## config.mk

```make
export PLATFORM = asap7
export DESIGN_NAME = count_capture_unit
export DESIGN_NICKNAME = d
export VERILOG_FILES = /design/src/rtl/count_capture_unit.sv
export SDC_FILE = /design/constraint.sdc
export NUM_CORES = 1
export LEC_CHECK = 0
export BUFFER_PORTS_ARGS = -buffer_cell BUFx3_ASAP7_75t_R
export CAP_MARGIN = 10
export CORE_MARGIN = 1.5
export CORE_UTILIZATION = 59
export CORNER = BC
export CTS_CLUSTER_DIAMETER = 50
export DETAILED_ROUTE_END_ITERATION = 10
export HOLD_SLACK_MARGIN = 2.0
export PLACE_DENSITY = 0.81
export SYNTH_ARGS = -nofsm -noshare
export SYNTH_HDL_FRONTEND = slang
export SYNTH_SLANG_ARGS = --single-unit
```

## constraint.sdc

```tcl
# times in ps, capacitances in fF
create_clock -name clk -period 210 [get_ports clk]
set_input_delay 63 -clock clk [delete_from_list [all_inputs] [get_ports clk]]
set_output_delay 63 -clock clk [all_outputs]
set_load 2 [all_outputs]
```

## src/rtl/count_capture_unit.sv

```systemverilog
// Purpose: timestamps synchronised edges of evt_in with the upstream count and queues {edge, count} in a FWFT FIFO.
// Latency: evt_in stable before posedge t0 -> entry written at t0+2 -> cap_valid high after t0+2.
// Backpressure: valid/ready drain; a capture that meets a full FIFO with no pop is dropped and sets sticky overflow.
module count_capture_unit #(
  parameter int N     = 7,
  parameter int DEPTH = 4,
  parameter int LW    = 3
) (
  input  logic          clk,
  input  logic          clr,
  input  logic [N:0]    count,
  input  logic          evt_in,
  input  logic [1:0]    edge_sel,
  input  logic          cap_ready,
  input  logic          ovf_clr,
  output logic          cap_valid,
  output logic [N:0]    cap_data,
  output logic          cap_edge,
  output logic [LW-1:0] fifo_level,
  output logic          overflow
);

  localparam int AW = $clog2(DEPTH);

  typedef enum logic {WARMUP = 1'b0, RUN = 1'b1} state_t;

  state_t        state, state_nxt;
  logic [1:0]    warm_cnt;
  logic          evt_s1, evt_s2, evt_d;
  logic          rise, fall;
  logic          cap_en;
  logic          push, pop, full, wr_en, drop;
  logic [N+1:0]  mem [DEPTH];
  logic [AW-1:0] wptr, rptr;

  // Two-flop synchroniser plus one delay stage for edge detection.
  always_ff @(posedge clk or posedge clr) begin
    if (clr) begin
      evt_s1 <= 1'b0;
      evt_s2 <= 1'b0;
      evt_d  <= 1'b0;
    end else begin
      evt_s1 <= evt_in;
      evt_s2 <= evt_s1;
      evt_d  <= evt_s2;
    end
  end

  assign rise = evt_s2 & ~evt_d;
  assign fall = ~evt_s2 & evt_d;

  // State register.
  always_ff @(posedge clk or posedge clr) begin
    if (clr) state <= WARMUP;
    else     state <= state_nxt;
  end

  // Warm-up counter: runs only while warming up, freezes once in RUN.
  always_ff @(posedge clk or posedge clr) begin
    if (clr)                  warm_cnt <= 2'd0;
    else if (state == WARMUP) warm_cnt <= warm_cnt + 2'd1;
  end

  // Next state: enter RUN on the edge where the warm-up counter becomes 3,
  // which masks the spurious rise seen when evt_in is high at reset release.
  always_comb begin
    state_nxt = state;
    case (state)
      WARMUP:  if (warm_cnt == 2'd2) state_nxt = RUN;
      RUN:     state_nxt = RUN;
      default: state_nxt = WARMUP;
    endcase
  end

  // FSM output: capture is only enabled in RUN.
  always_comb begin
    cap_en = 1'b0;
    if (state == RUN) cap_en = 1'b1;
  end

  assign push  = cap_en & ((rise & edge_sel[0]) | (fall & edge_sel[1]));
  assign pop   = cap_valid & cap_ready;
  assign full  = (fifo_level == LW'(DEPTH));
  // A simultaneous pop frees the slot, so a push into a full FIFO still lands.
  assign wr_en = push & (~full | pop);
  assign drop  = push & full & ~pop;

  // FIFO storage and pointers; pointers wrap naturally at DEPTH.
  always_ff @(posedge clk or posedge clr) begin
    if (clr) begin
      for (int i = 0; i < DEPTH; i++) mem[i] <= '0;
      wptr <= '0;
      rptr <= '0;
    end else begin
      if (wr_en) begin
        mem[wptr] <= {rise, count};
        wptr      <= wptr + AW'(1);
      end
      if (pop) rptr <= rptr + AW'(1);
    end
  end

  // Occupancy count.
  always_ff @(posedge clk or posedge clr) begin
    if (clr) begin
      fifo_level <= '0;
    end else begin
      case ({wr_en, pop})
        2'b10:   fifo_level <= fifo_level + LW'(1);
        2'b01:   fifo_level <= fifo_level - LW'(1);
        default: fifo_level <= fifo_level;
      endcase
    end
  end

  // Sticky overflow; a drop in the same cycle as ovf_clr keeps it set.
  always_ff @(posedge clk or posedge clr) begin
    if (clr)          overflow <= 1'b0;
    else if (drop)    overflow <= 1'b1;
    else if (ovf_clr) overflow <= 1'b0;
  end

  assign cap_valid = (fifo_level != '0);
  assign cap_data  = mem[rptr][N:0];
  assign cap_edge  = mem[rptr][N+1];

endmodule

```

Word-level counts from Yosys, hierarchy flattened
Index checks and enable logic that the tools add are counted.
{ "op_classes": {"addsub": 5, "order_cmp": 3, "eq_ne": 4, "mux": 12, "bitwise": 18, "reduce_logical": 4} }
{ "op_table": {"columns": ["operator", "n"], "rows": [
  ["$bwmux W36", 1],
  ["$mux W9", 3],
  ["$bmux W9 S2", 1],
  ["$demux W9 S2", 1],
  ["$and A1 B1 Y1", 9],
  ["$add A2 B1 Y2 const B", 3],
  ["$ge A3 B3 Y1 const B", 2],
  ["$not A2 Y3", 2],
  ["$pmux W3 S2", 1],
  ["$not A1 Y1", 5],
  ["$eq A2 B2 Y1 const B", 2],
  ["$mux W1", 4],
  ["$reduce_bool A2 Y1", 2],
  ["$add A3 B1 Y3 const B", 1],
  ["$eq A3 B3 Y1 const B", 1],
  ["$lt A3 B1 Y1 const B", 1],
  ["$reduce_bool A3 Y1", 1],
  ["$sub A3 B1 Y3 const B", 1],
  ["$eq A2 B1 Y1 const B", 1],
  ["$or A1 B1 Y1", 2],
  ["$pmux W1 S2", 1],
  ["$logic_and A1 B1 Y1", 1]
]} }
{ "word_totals": {"register_bits": 50, "in_bits": 15, "output_inout_bits": 14, "wordCells": 59} }

Longest topological paths before layout
Gate-level depths: netlist (run 1).
{ "depth": {"word_depth": 8, "depth_mapped": 8, "ltp_nobuf": 5} }

Worst setup path after synthesis (run 1)
Ideal clock, no wire load.
{ "synth_timing": {"kind": "input to register", "from": "input cap_ready", "to": "register mem[0] (netlist bit)", "setup_ps": 14.6, "arrival_time_ps": 187.2, "required_time_ps": 195.4, "slack_ps": 8.1, "stages": 7, "n_path_buf": 3, "cell_sequence": "BUFx4f INVx1 AND4x2 AO211x2 BUFx6f BUFx6f OA21x2"} }
{ "synth_between": {"elab_chain_len": 3} }
{ "synth_lines": {"columns": ["element", "line", "rtl"], "rows": [
  ["from (decl)", "14", "input logic cap_ready,"],
  ["$and A1 B1 Y1", "82", "assign pop = cap_valid & cap_ready;"],
  ["$or A1 B1 Y1", "85", "assign wr_en = push & (~full | pop);"],
  ["$and A1 B1 Y1", "85", null],
  ["to (signal, indexed assignment)", "96", "mem[wptr] <= {rise, count};"],
  ["to (decl)", "33", "logic [N+1:0] mem [DEPTH];"]
]} }
Every way passes these cells.
A chain may end at the register's enable or synchronous reset.

Final worst setup path (run 1)
{ "layout_timing": {"from": "register rptr[0]", "to": "output cap_data[4]"} }
{ "layout_between": {"elab_chain_len": 4} }
{ "layout_lines": {"columns": ["element", "line", "rtl"], "rows": [
  ["from (decl)", "34", "logic [AW-1:0] wptr, rptr;"],
  ["from (signal assigned)", "99", "if (pop) rptr <= rptr + AW'(1);"],
  ["$not A2 Y3 (implied by the code)", "124", "assign cap_data = mem[rptr][N:0];"],
  ["$bmux W9 S2", "124", null],
  ["$mux W9 (2 in series)", null, null],
  ["to (decl)", "17", "output logic [N:0] cap_data,"]
]} }
Every way passes these cells. The select of a mux whose other input is x is not followed.

==> impl_metrics.tcl, run 1 <==
set metrics [dict create \
    grt_max_degree 51 \
    max_freq_ghz 3.975 \
    cts_tree "built" \
    h-tree-depth 2 \
    final_hold_viol_count 0 \
    synth_top_cell_by_area "DFFASRHQNx1" \
    min_period_ps 251.6 \
    cap_violations 0 \
    synth_seq_cells 50 \
    min_from "evt_in" \
    whs_path_depth 1 \
    insertedDiodeCount 0 \
    routedWlPerCell_um 1.534 \
    arrival_ps 189 \
    vias_per_cell 6.155 \
    violations "negative setup slack" \
    yosysWarningCount 1 \
    synthTopCellsByCount "DFFASRHQNx1, NAND2x1, OA21x2, INVx1, AO21x1" \
    dr.first_iter.drc_count 95 \
    netlist-cell-type-count 30 \
    fill_cells 334 \
    synth-async-reset-ratio_pct 100.0 \
    grtUsageTotal_pct 6.411 \
    required_ps 147 \
    yosysMostFrequentCell "DFFASRHQNx1" \
    die-area_um2 125.0 \
    rsz0062_at_grt "true" \
    timing.slew.headroom_pct 72.81 \
    seqCellArea_um2 18.95 \
    worst_r2r_startpoint "state$_DFF_PP0_" \
    clock-sinks 50 \
    clk_path_buf_depth 2 \
    routed-via-count 2536 \
    clock_skew_ps 4.223 \
    pwr_density_cell_nw_per_um2 40650 \
    end_kind "output pin" \
    tightestPinTransition_ps 87.00 \
    postSynthCellCount 263 \
    hp-class "input port to flop" \
    areaGrowthSynthToFinish_pct 18.68 \
    reg2reg_slack_ps 15 \
    dpl.hpwl_um 447 \
    hold_slack_ps 16.06 \
    worstSetupStartpoint "rptr[0]$_DFFE_PP0P_" \
    netlist_area_um2 39.48 \
    grt_pass1_wl_um 1061 \
    holdPathEnd "evt_s1$_DFF_PP0_" \
    yosysTopAreaCellShare_pct 48.01 \
    die_w_um 11.18 \
    fin_ws_ps -41.59 \
    initial_core_util_pct 61.84 \
    multi_input_area_um2 16.43 \
    status "finished, violations left" \
    numPortBuffers 28 \
    ys_seq_area_share_pct 48.01 \
    postRouteAntennaNets 0 \
    gp_congestion 0.5562 \
    peakVddDrop_v 0.008255 \
    worstSetupStartpointType "flop" \
    cts-root-buf "BUFx2" \
    timing_worst_setup_path_type "flop to output pin" \
    firstDrtPassIters 2 \
    rows 29 \
    clk_pin_slew_ps 32 \
    drive_above_1_share_pct 36.44 \
    report.final.slew_viol_count 0 \
    grt_pass1_vias 2386 \
    final.setup.tns_ps -336.8 \
    ff2ff_path_depth 5 \
    p_leak_nw 24.61 \
    clk_latency_ps 42 \
    avgSynthCellArea_um2 0.1501 \
    setup_viol 9 \
    path_max_fanout 32 \
    die_y_um 11.18 \
    grt.overflow.total 0 \
    cts_buffers 5 \
    yosys-top-cells-area "DFFASRHQNx1, NAND2x1, OA21x2" \
    r2r-end "mem[2]$_DFFE_PP0P_" \
    cts_hold_buf 0 \
    synthFlopType "DFFASRHQNx1" \
    nets 368 \
    period_share_pct 119.8 \
    coreArea_um2 63.85 \
    wl_um 632 \
    ios 29 \
    drc 0 \
]
-- cell families (layout without fill, tap and decap cells) --
group | Yosys count | count (layout) | synth area share, %
AO/OA/AOI/OAI | 80 | 80 | 22.23
buffers and inverters | 52 | 94 | 10.27
XOR/XNOR | 5 | 5 | 2.031
AND/OR/NAND/NOR | 75 | 75 | 17.36
other | 1 | 50 | 0.1108
flip-flops | 50 | 50 | 48.01
-- power by group --
part | leakage [nW] | internal, mW | switching [mW]
combinational | 17.9 | 0.575 | 0.415
clock | 0.641 | 0.0924 | 0.111
sequential | 6.08 | 0.580 | 0.131
-- critical path, cell delays in order (launching register included) --
cell	delay, ps
DFFASRHQNx1	50
BUFx10	26
NAND2x1	8
OA211x2	26
AO21x1	16
BUFx3	14
-- per-stage QoR --
stage          std cells  setup WS, ps  total power [mW]  cell area (µm²)  utilization (%)
2_1_floorplan        312         8.129             1.492            41.63                -
3_3_place_gp         399         3.475             1.672            45.49            71.25
3_5_place_dp         399         1.843             1.682            45.49            71.25
4_1_cts              410        -39.36             1.899            46.67            73.10
5_1_grt              412        -47.53             1.968            46.86            73.40
6_report             412        -41.59             1.905            46.86            73.40
-- registers in the layout (all words and copies together) (netlist names) --
register and cells:
evt_s1 1, evt_s2 1, state 1, mem 36, warm_cnt 2, fifo_level 3
overflow 1, rptr 2, wptr 2, evt_d 1
-- worst max path at each step --
stage,end,slack (ps)
detailed placement,fifo_level[1]$_DFFE_PP0P_,2
global placement,fifo_level[2]$_DFFE_PP0P_,3
CTS,cap_edge,-39
finish,cap_data[4],-42
global route,cap_edge,-48
floorplan,mem[0]$_DFFE_PP0P_,8
-- layout make-up --
type,count,share of cell area (%)
tie,50,4.667
inverter,33,3.267
tap,58,3.609
sequential,50,40.45
timing repair buffer,53,11.14
clock buffer,8,1.805
multi-input combinational,160,35.07
-- what timing repair did --
item | CTS | global route
endpoints found under the hold margin | 0 | 0
setup buffers | 3 | 2
resized for setup | 2 | 1
setup endpoints to repair | 10 | 11
-- cells in the final DEF (no fill, tap or decap), drive strengths merged, types with 4 or more instances in the layout --
cell type,n
BUF,61
DFFASRHQN,50
TIEHI,50
NAND2,48
OA21,36
INV,33
AO21,22
OA211,10
NOR2,10
AND2,6
AO211,4
XNOR2,4
-- metal layers --
metal  track usage [%]  up-vias  wire (µm)
M7                   0        -          0
M4               2.324       18         58
M5               2.033        0         20
M6                   0        0          0
M3               13.16      134        321
M1                   -      976          -
M2               13.72     1408        231
Power figures use the tool's default switching activity.
==> run 2: changes to the inputs <==
ABC_AREA = 1   (was not set)
==> run 2 against run 1 <==
  * The run still ends with negative setup slack unresolved
  * Wire length increased by 9.7%
  * Critical path type unchanged
  * Register-to-register slack worse by 4 ps
  * Cell area increased by 2.9%
  * Non-clock buffer count shrank 6
  * First-iteration DRC count decreased by 54%
  * Via count grew 3.8%
==> impl_metrics.tcl, run 2 <==
set metrics [dict create \
    grt_max_degree 51 \
    drive_above_1_share_pct 20.38 \
    synthFlopType "DFFASRHQNx1" \
    drc 0 \
    die_w_um 11.24 \
    clk_path_buf_depth 2 \
    cts_buffers 5 \
    numPortBuffers 28 \
    yosysMostFrequentCell "AOI21x1" \
    cap_violations 0 \
    place_inst 418 \
    h-tree-depth 2 \
    status "finished, violations left" \
    worstSetupStartpointType "flop" \
    tightestPinTransition_ps 122.0 \
    avgSynthCellArea_um2 0.1420 \
    pwr_density_cell_nw_per_um2 42680 \
    die-area_um2 126.3 \
    routedWlPerCell_um 1.600 \
    firstDrtPassIters 2 \
    reg_top3 "mem (36), fifo_level (3)" \
    swShare_pct 40.65 \
    vias_per_cell 6.079 \
    yosys-top-cells-area "DFFASRHQNx1, AOI21x1, AO21x1" \
    nets 387 \
    coreArea_um2 66.48 \
    wl_m4_um 76 \
    die_y_um 11.24 \
    grtUsageTotal_pct 7.091 \
    final_area_um2 48.22 \
    postSynthCellCount 282 \
    hold_slack_ps 16.96 \
    timing_worst_setup_path_type "flop to output pin" \
    dpl.hpwl_um 483.7 \
    fin_ws_ps -30.30 \
    setup_viol 9 \
    peakVddDrop_v 0.009534 \
    max_freq_ghz 4.161 \
    largest_register "mem" \
    cts_tree "built" \
    synth-async-reset-ratio_pct 100.0 \
    routed-wl-m3_um 355 \
    p_comb_share_pct 56.1 \
    path_max_fanout 17 \
    grt_pass1_wl_um 1143 \
    netSwitchingPower_mw 0.8365 \
    gp_congestion 0.5509 \
    p_leak_nw 20.97 \
    final_hold_viol_count 0 \
    clock-sinks 50 \
    areaGrowthSynthToFinish_pct 20.43 \
    pwr-share-seq_pct 33.9 \
    grt.overflow.total 0 \
    insertedDiodeCount 0 \
    min_period_ps 240.3 \
    rsz0062_at_grt "true" \
    arrival_ps 177 \
    required_ps 147 \
    clk_pin_slew_ps 30 \
    dr.first_iter.drc_count 44 \
    report.final.slew_viol_count 0 \
    hp-class "input port to flop" \
    clk_latency_ps 41 \
    final.setup.tns_ps -266.8 \
    cts_hold_buf 0 \
    end_kind "output pin" \
    yosysTopAreaCellShare_pct 47.34 \
    initial_core_util_pct 60.22 \
    ys_seq_area_share_pct 47.34 \
    power_mw 2.058 \
    final_core_util_pct 72.52 \
    netlist-cell-type-count 23 \
    postRouteAntennaNets 0 \
    final_common_cell "AOI21x1" \
    rows 30 \
    routed-via-count 2632 \
    synth_seq_cells 50 \
    ios 29 \
    p_int_mw 1.221 \
    clkPwrFrac_pct 10.0 \
    dpl_cell_area_um2 46.50 \
    synth_top_cell_by_area "DFFASRHQNx1" \
    wl_um 693 \
    drt-m2-wl_um 243 \
    yosysWarningCount 1 \
    period_share_pct 114.4 \
    synthTopCellsByCount "AOI21x1, INVx1, DFFASRHQNx1, AO21x1, NAND2x1" \
    layout_common_cells "AOI21x1, INVx1, DFFASRHQNx1, TIEHIx1, BUFx3" \
    timing.slew.headroom_pct 61.87 \
    instances_no_fill 433 \
    largest_reg_flops 36 \
    violations "negative setup slack" \
    clock_skew_ps 3.660 \
    preCtsSetupSlack_ps 7.471 \
    netlist_area_um2 40.04 \
    grt_pass1_vias 2551 \
    cts-root-buf "BUFx2" \
]
run 2: per-layer routing:
metal	GRT usage [%]	part of all wire (%)
M5	1.892	2.6
M7	0	0
M4	2.152	11
M2	15.64	35
M6	0	0
M3	14.87	51
run 2: cells by family (layout without fill, tap and decap cells):
group	count (synthesis)	count (layout)	share of synthesized area [%]
xor gates and xnor gates	7	7	2.804
AOI/OAI and AO/OA	116	116	31.10
other	1	50	0.1092
buffers and inverters	75	117	9.614
DFF	50	50	47.34
and+or+nand+nor	33	33	9.031
run 2: final cells by class:
| class | count | area [µm²] |
|---|---|---|
| tie | 50 | 2.187 |
| tap | 60 | 1.750 |
| sequential | 50 | 18.95 |
| fill | 360 | 18.27 |
| timing repair buffer | 47 | 4.461 |
| clock buffer | 8 | 0.8894 |
| multi-input combinational | 156 | 17.19 |
| inverter | 62 | 2.785 |
run 2: path summary, 6_finish.rpt:
check	from	to	slack [ps]	cells after the start
max in group asynchronous	clr	mem[8]$_DFFE_PP0P_	129	3
min	evt_in	evt_s1$_DFF_PP0_	17	1
max reg2reg	fifo_level[1]$_DFFE_PP0P_	mem[32]$_DFFE_PP0P_	11	7
min in group asynchronous	clr	fifo_level[1]$_DFFE_PP0P_	46	3
min reg2reg	evt_s1$_DFF_PP0_	evt_s2$_DFF_PP0_	32	1
max	rptr[1]$_DFFE_PP0P_	cap_data[7]	-30	5
run 2: repair_timing:
item	CTS	global route
gates resized for setup	4	8
setup endpoints to repair	10	10
gates cloned	0	1
pin swaps	8	5
setup buffers	5	2
run 2: critical path, cell delays in order, from the launching register on:
cell	delay (ps)
DFFASRHQNx1	53
BUFx6f	23
AO21x1	18
AO21x1	17
NAND2x1	10
BUFx3	14
run 2: power groups by stage:
stage	Clock, mW	Sequential, mW	Combinational (mW)
after detailed placement	0	0.709	1.11
after floorplan	0	0.699	0.890
after global routing	0.217	0.708	1.21
after global placement	0	0.705	1.09
final	0.206	0.698	1.15
after CTS	0.208	0.698	1.14
==> run 3: changes to the inputs <==
SKIP_LAST_GASP = 1   (was not set)
==> run 3 against run 2 <==
  * Worst setup slack worse by 0.97 ps
  * Cell area unchanged
  * Register-to-register slack about the same
  * Wire length up 0.29%
  * Power about the same
  * Non-clock buffer count unchanged
  * The run still ends with negative setup slack unresolved
  * Sequential power about the same
  * Worst hold slack worse by 0.27 ps
  * Utilization unchanged
  * Sequential cell count unchanged
  * First-iteration DRC count down 9.1%
  * Via count down 0.84%
==> impl_metrics.tcl, run 3 (synthesized netlist as in run 2, its figures left out) <==
set metrics [dict create \
    coreArea_um2 66.48 \
    worstPathCellList "BUFx6f, AO21x1, AO21x1, NAND2x1, BUFx3" \
    fin_ws_ps -31.27 \
    drc 0 \
    report.final.slew_viol_count 0 \
    die-area_um2 126.3 \
    hp-class "input port to flop" \
    end_kind "output pin" \
    wl_um 695 \
    ff2ff_path_depth 7 \
    timing_worst_setup_path_type "flop to output pin" \
    clk_latency_ps 41 \
    path_common_cell "AO21x1" \
    final_common_cell "AOI21x1" \
    final_hold_viol_count 0 \
    dpl.hpwl_um 483.7 \
    max_freq_ghz 4.145 \
    firstDrtPassIters 2 \
    grt_pass1_wl_um 1146 \
    cap_violations 0 \
    clk_pin_slew_ps 30 \
    setup_viol 9 \
    preCtsSetupSlack_ps 7.471 \
    p_leak_nw 20.97 \
    rows 30 \
    insertedDiodeCount 0 \
    period_share_pct 114.9 \
    tightestPinTransition_ps 123.7 \
    pwr_density_cell_nw_per_um2 42710 \
    clock-sinks 50 \
    arrival_ps 178 \
    largest_register "mem" \
    ios 29 \
    nets 387 \
    min_period_ps 241.3 \
    cts_tree "built" \
    cts_buffers 5 \
    dr.first_iter.drc_count 40 \
    gp_congestion 0.5509 \
    die_y_um 11.24 \
    timing.slew.headroom_pct 61.36 \
    areaGrowthSynthToFinish_pct 20.43 \
    peakVddDrop_v 0.009551 \
    cts_hold_buf 0 \
    final.setup.tns_ps -275.3 \
    path_max_fanout 17 \
    die_w_um 11.24 \
    required_ps 147 \
    h-tree-depth 2 \
    cts-root-buf "BUFx2" \
    largest_reg_flops 36 \
    grt.overflow.total 0 \
    vias_per_cell 6.028 \
    layout_common_cells "AOI21x1, INVx1, DFFASRHQNx1, TIEHIx1, BUFx3" \
    violations "negative setup slack" \
    rsz0062_at_grt "true" \
    status "finished, violations left" \
    grt_max_degree 51 \
    numPortBuffers 28 \
    clk_path_buf_depth 2 \
    initial_core_util_pct 60.22 \
    clock_skew_ps 3.465 \
    whs_path_depth 1 \
    max_stage_delay_ps 53 \
    routedWlPerCell_um 1.605 \
    postRouteAntennaNets 0 \
    instances_no_fill 433 \
    reg_top3 "mem (36), fifo_level (3)" \
    place_inst 418 \
    cp_slowest_cell "DFFASRHQNx1" \
    grt_pass1_vias 2559 \
    grtUsageTotal_pct 7.102 \
    worstSetupStartpointType "flop" \
    routed-via-count 2610 \
    drive_above_1_share_pct 20.38 \
]
[run 3: cell type report]
class | count | area [µm²]
sequential | 50 | 18.95
fill | 359 | 18.27
multi-input combinational | 156 | 17.19
timing repair buffer | 47 | 4.461
inverter | 62 | 2.785
tie | 50 | 2.187
tap | 60 | 1.750
clock buffer | 8 | 0.8894
[run 3: metrics by stage]
stage / hold slack, ps / instance area, µm² / total power [mW] / util, %
2_1_floorplan: 30.83 / 42.18 / 1.588 / -
3_3_place_gp: 31.87 / 46.50 / 1.797 / 69.93
3_5_place_dp: 32.06 / 46.50 / 1.814 / 69.93
4_1_cts: 15.93 / 47.95 / 2.050 / 72.13
5_1_grt: 13.91 / 48.22 / 2.137 / 72.52
6_report: 16.69 / 48.22 / 2.059 / 72.52
[run 3: critical path, delay by kind of cell (launching register included)]
family | cells | cell delay, ps
AO/OA/AOI/OAI | 2 | 35
AND/OR/NAND/NOR | 1 | 10
flip-flops | 1 | 53
buffers and inverters | 2 | 37
[run 3: power by group]
| part | internal, mW | switching [mW] |
|---|---|---|
| sequential | 0.600 | 0.0985 |
| clock | 0.0968 | 0.109 |
| combinational | 0.524 | 0.630 |
[run 3: repair_timing]
action,4_1_cts,5_1_grt
endpoints found under the hold margin,0,0
gates cloned,0,1
setup buffers,5,2
pin swaps,1,1
gates resized for setup,4,7
endpoints found under the setup margin,10,10
[run 3: final timing paths]
| check | slack (ps) | from | to |
|---|---|---|---|
| max | -31 | rptr[1]$_DFFE_PP0P_ | cap_data[3] |
| min | 17 | evt_in | evt_s1$_DFF_PP0_ |
| max reg2reg | 10 | fifo_level[1]$_DFFE_PP0P_ | mem[32]$_DFFE_PP0P_ |
| min reg2reg | 32 | evt_s1$_DFF_PP0_ | evt_s2$_DFF_PP0_ |
| max in group asynchronous | 128 | clr | mem[8]$_DFFE_PP0P_ |
| min in group asynchronous | 46 | clr | fifo_level[1]$_DFFE_PP0P_ |
[run 3: per-layer routing]
layer	track usage, %	routed length, µm	up-vias
M6	0	0	0
M4	2.152	70	24
M2	15.55	246	1422
M5	1.892	18	0
M3	14.99	359	142
M7	0	0	-
M1	-	-	1022
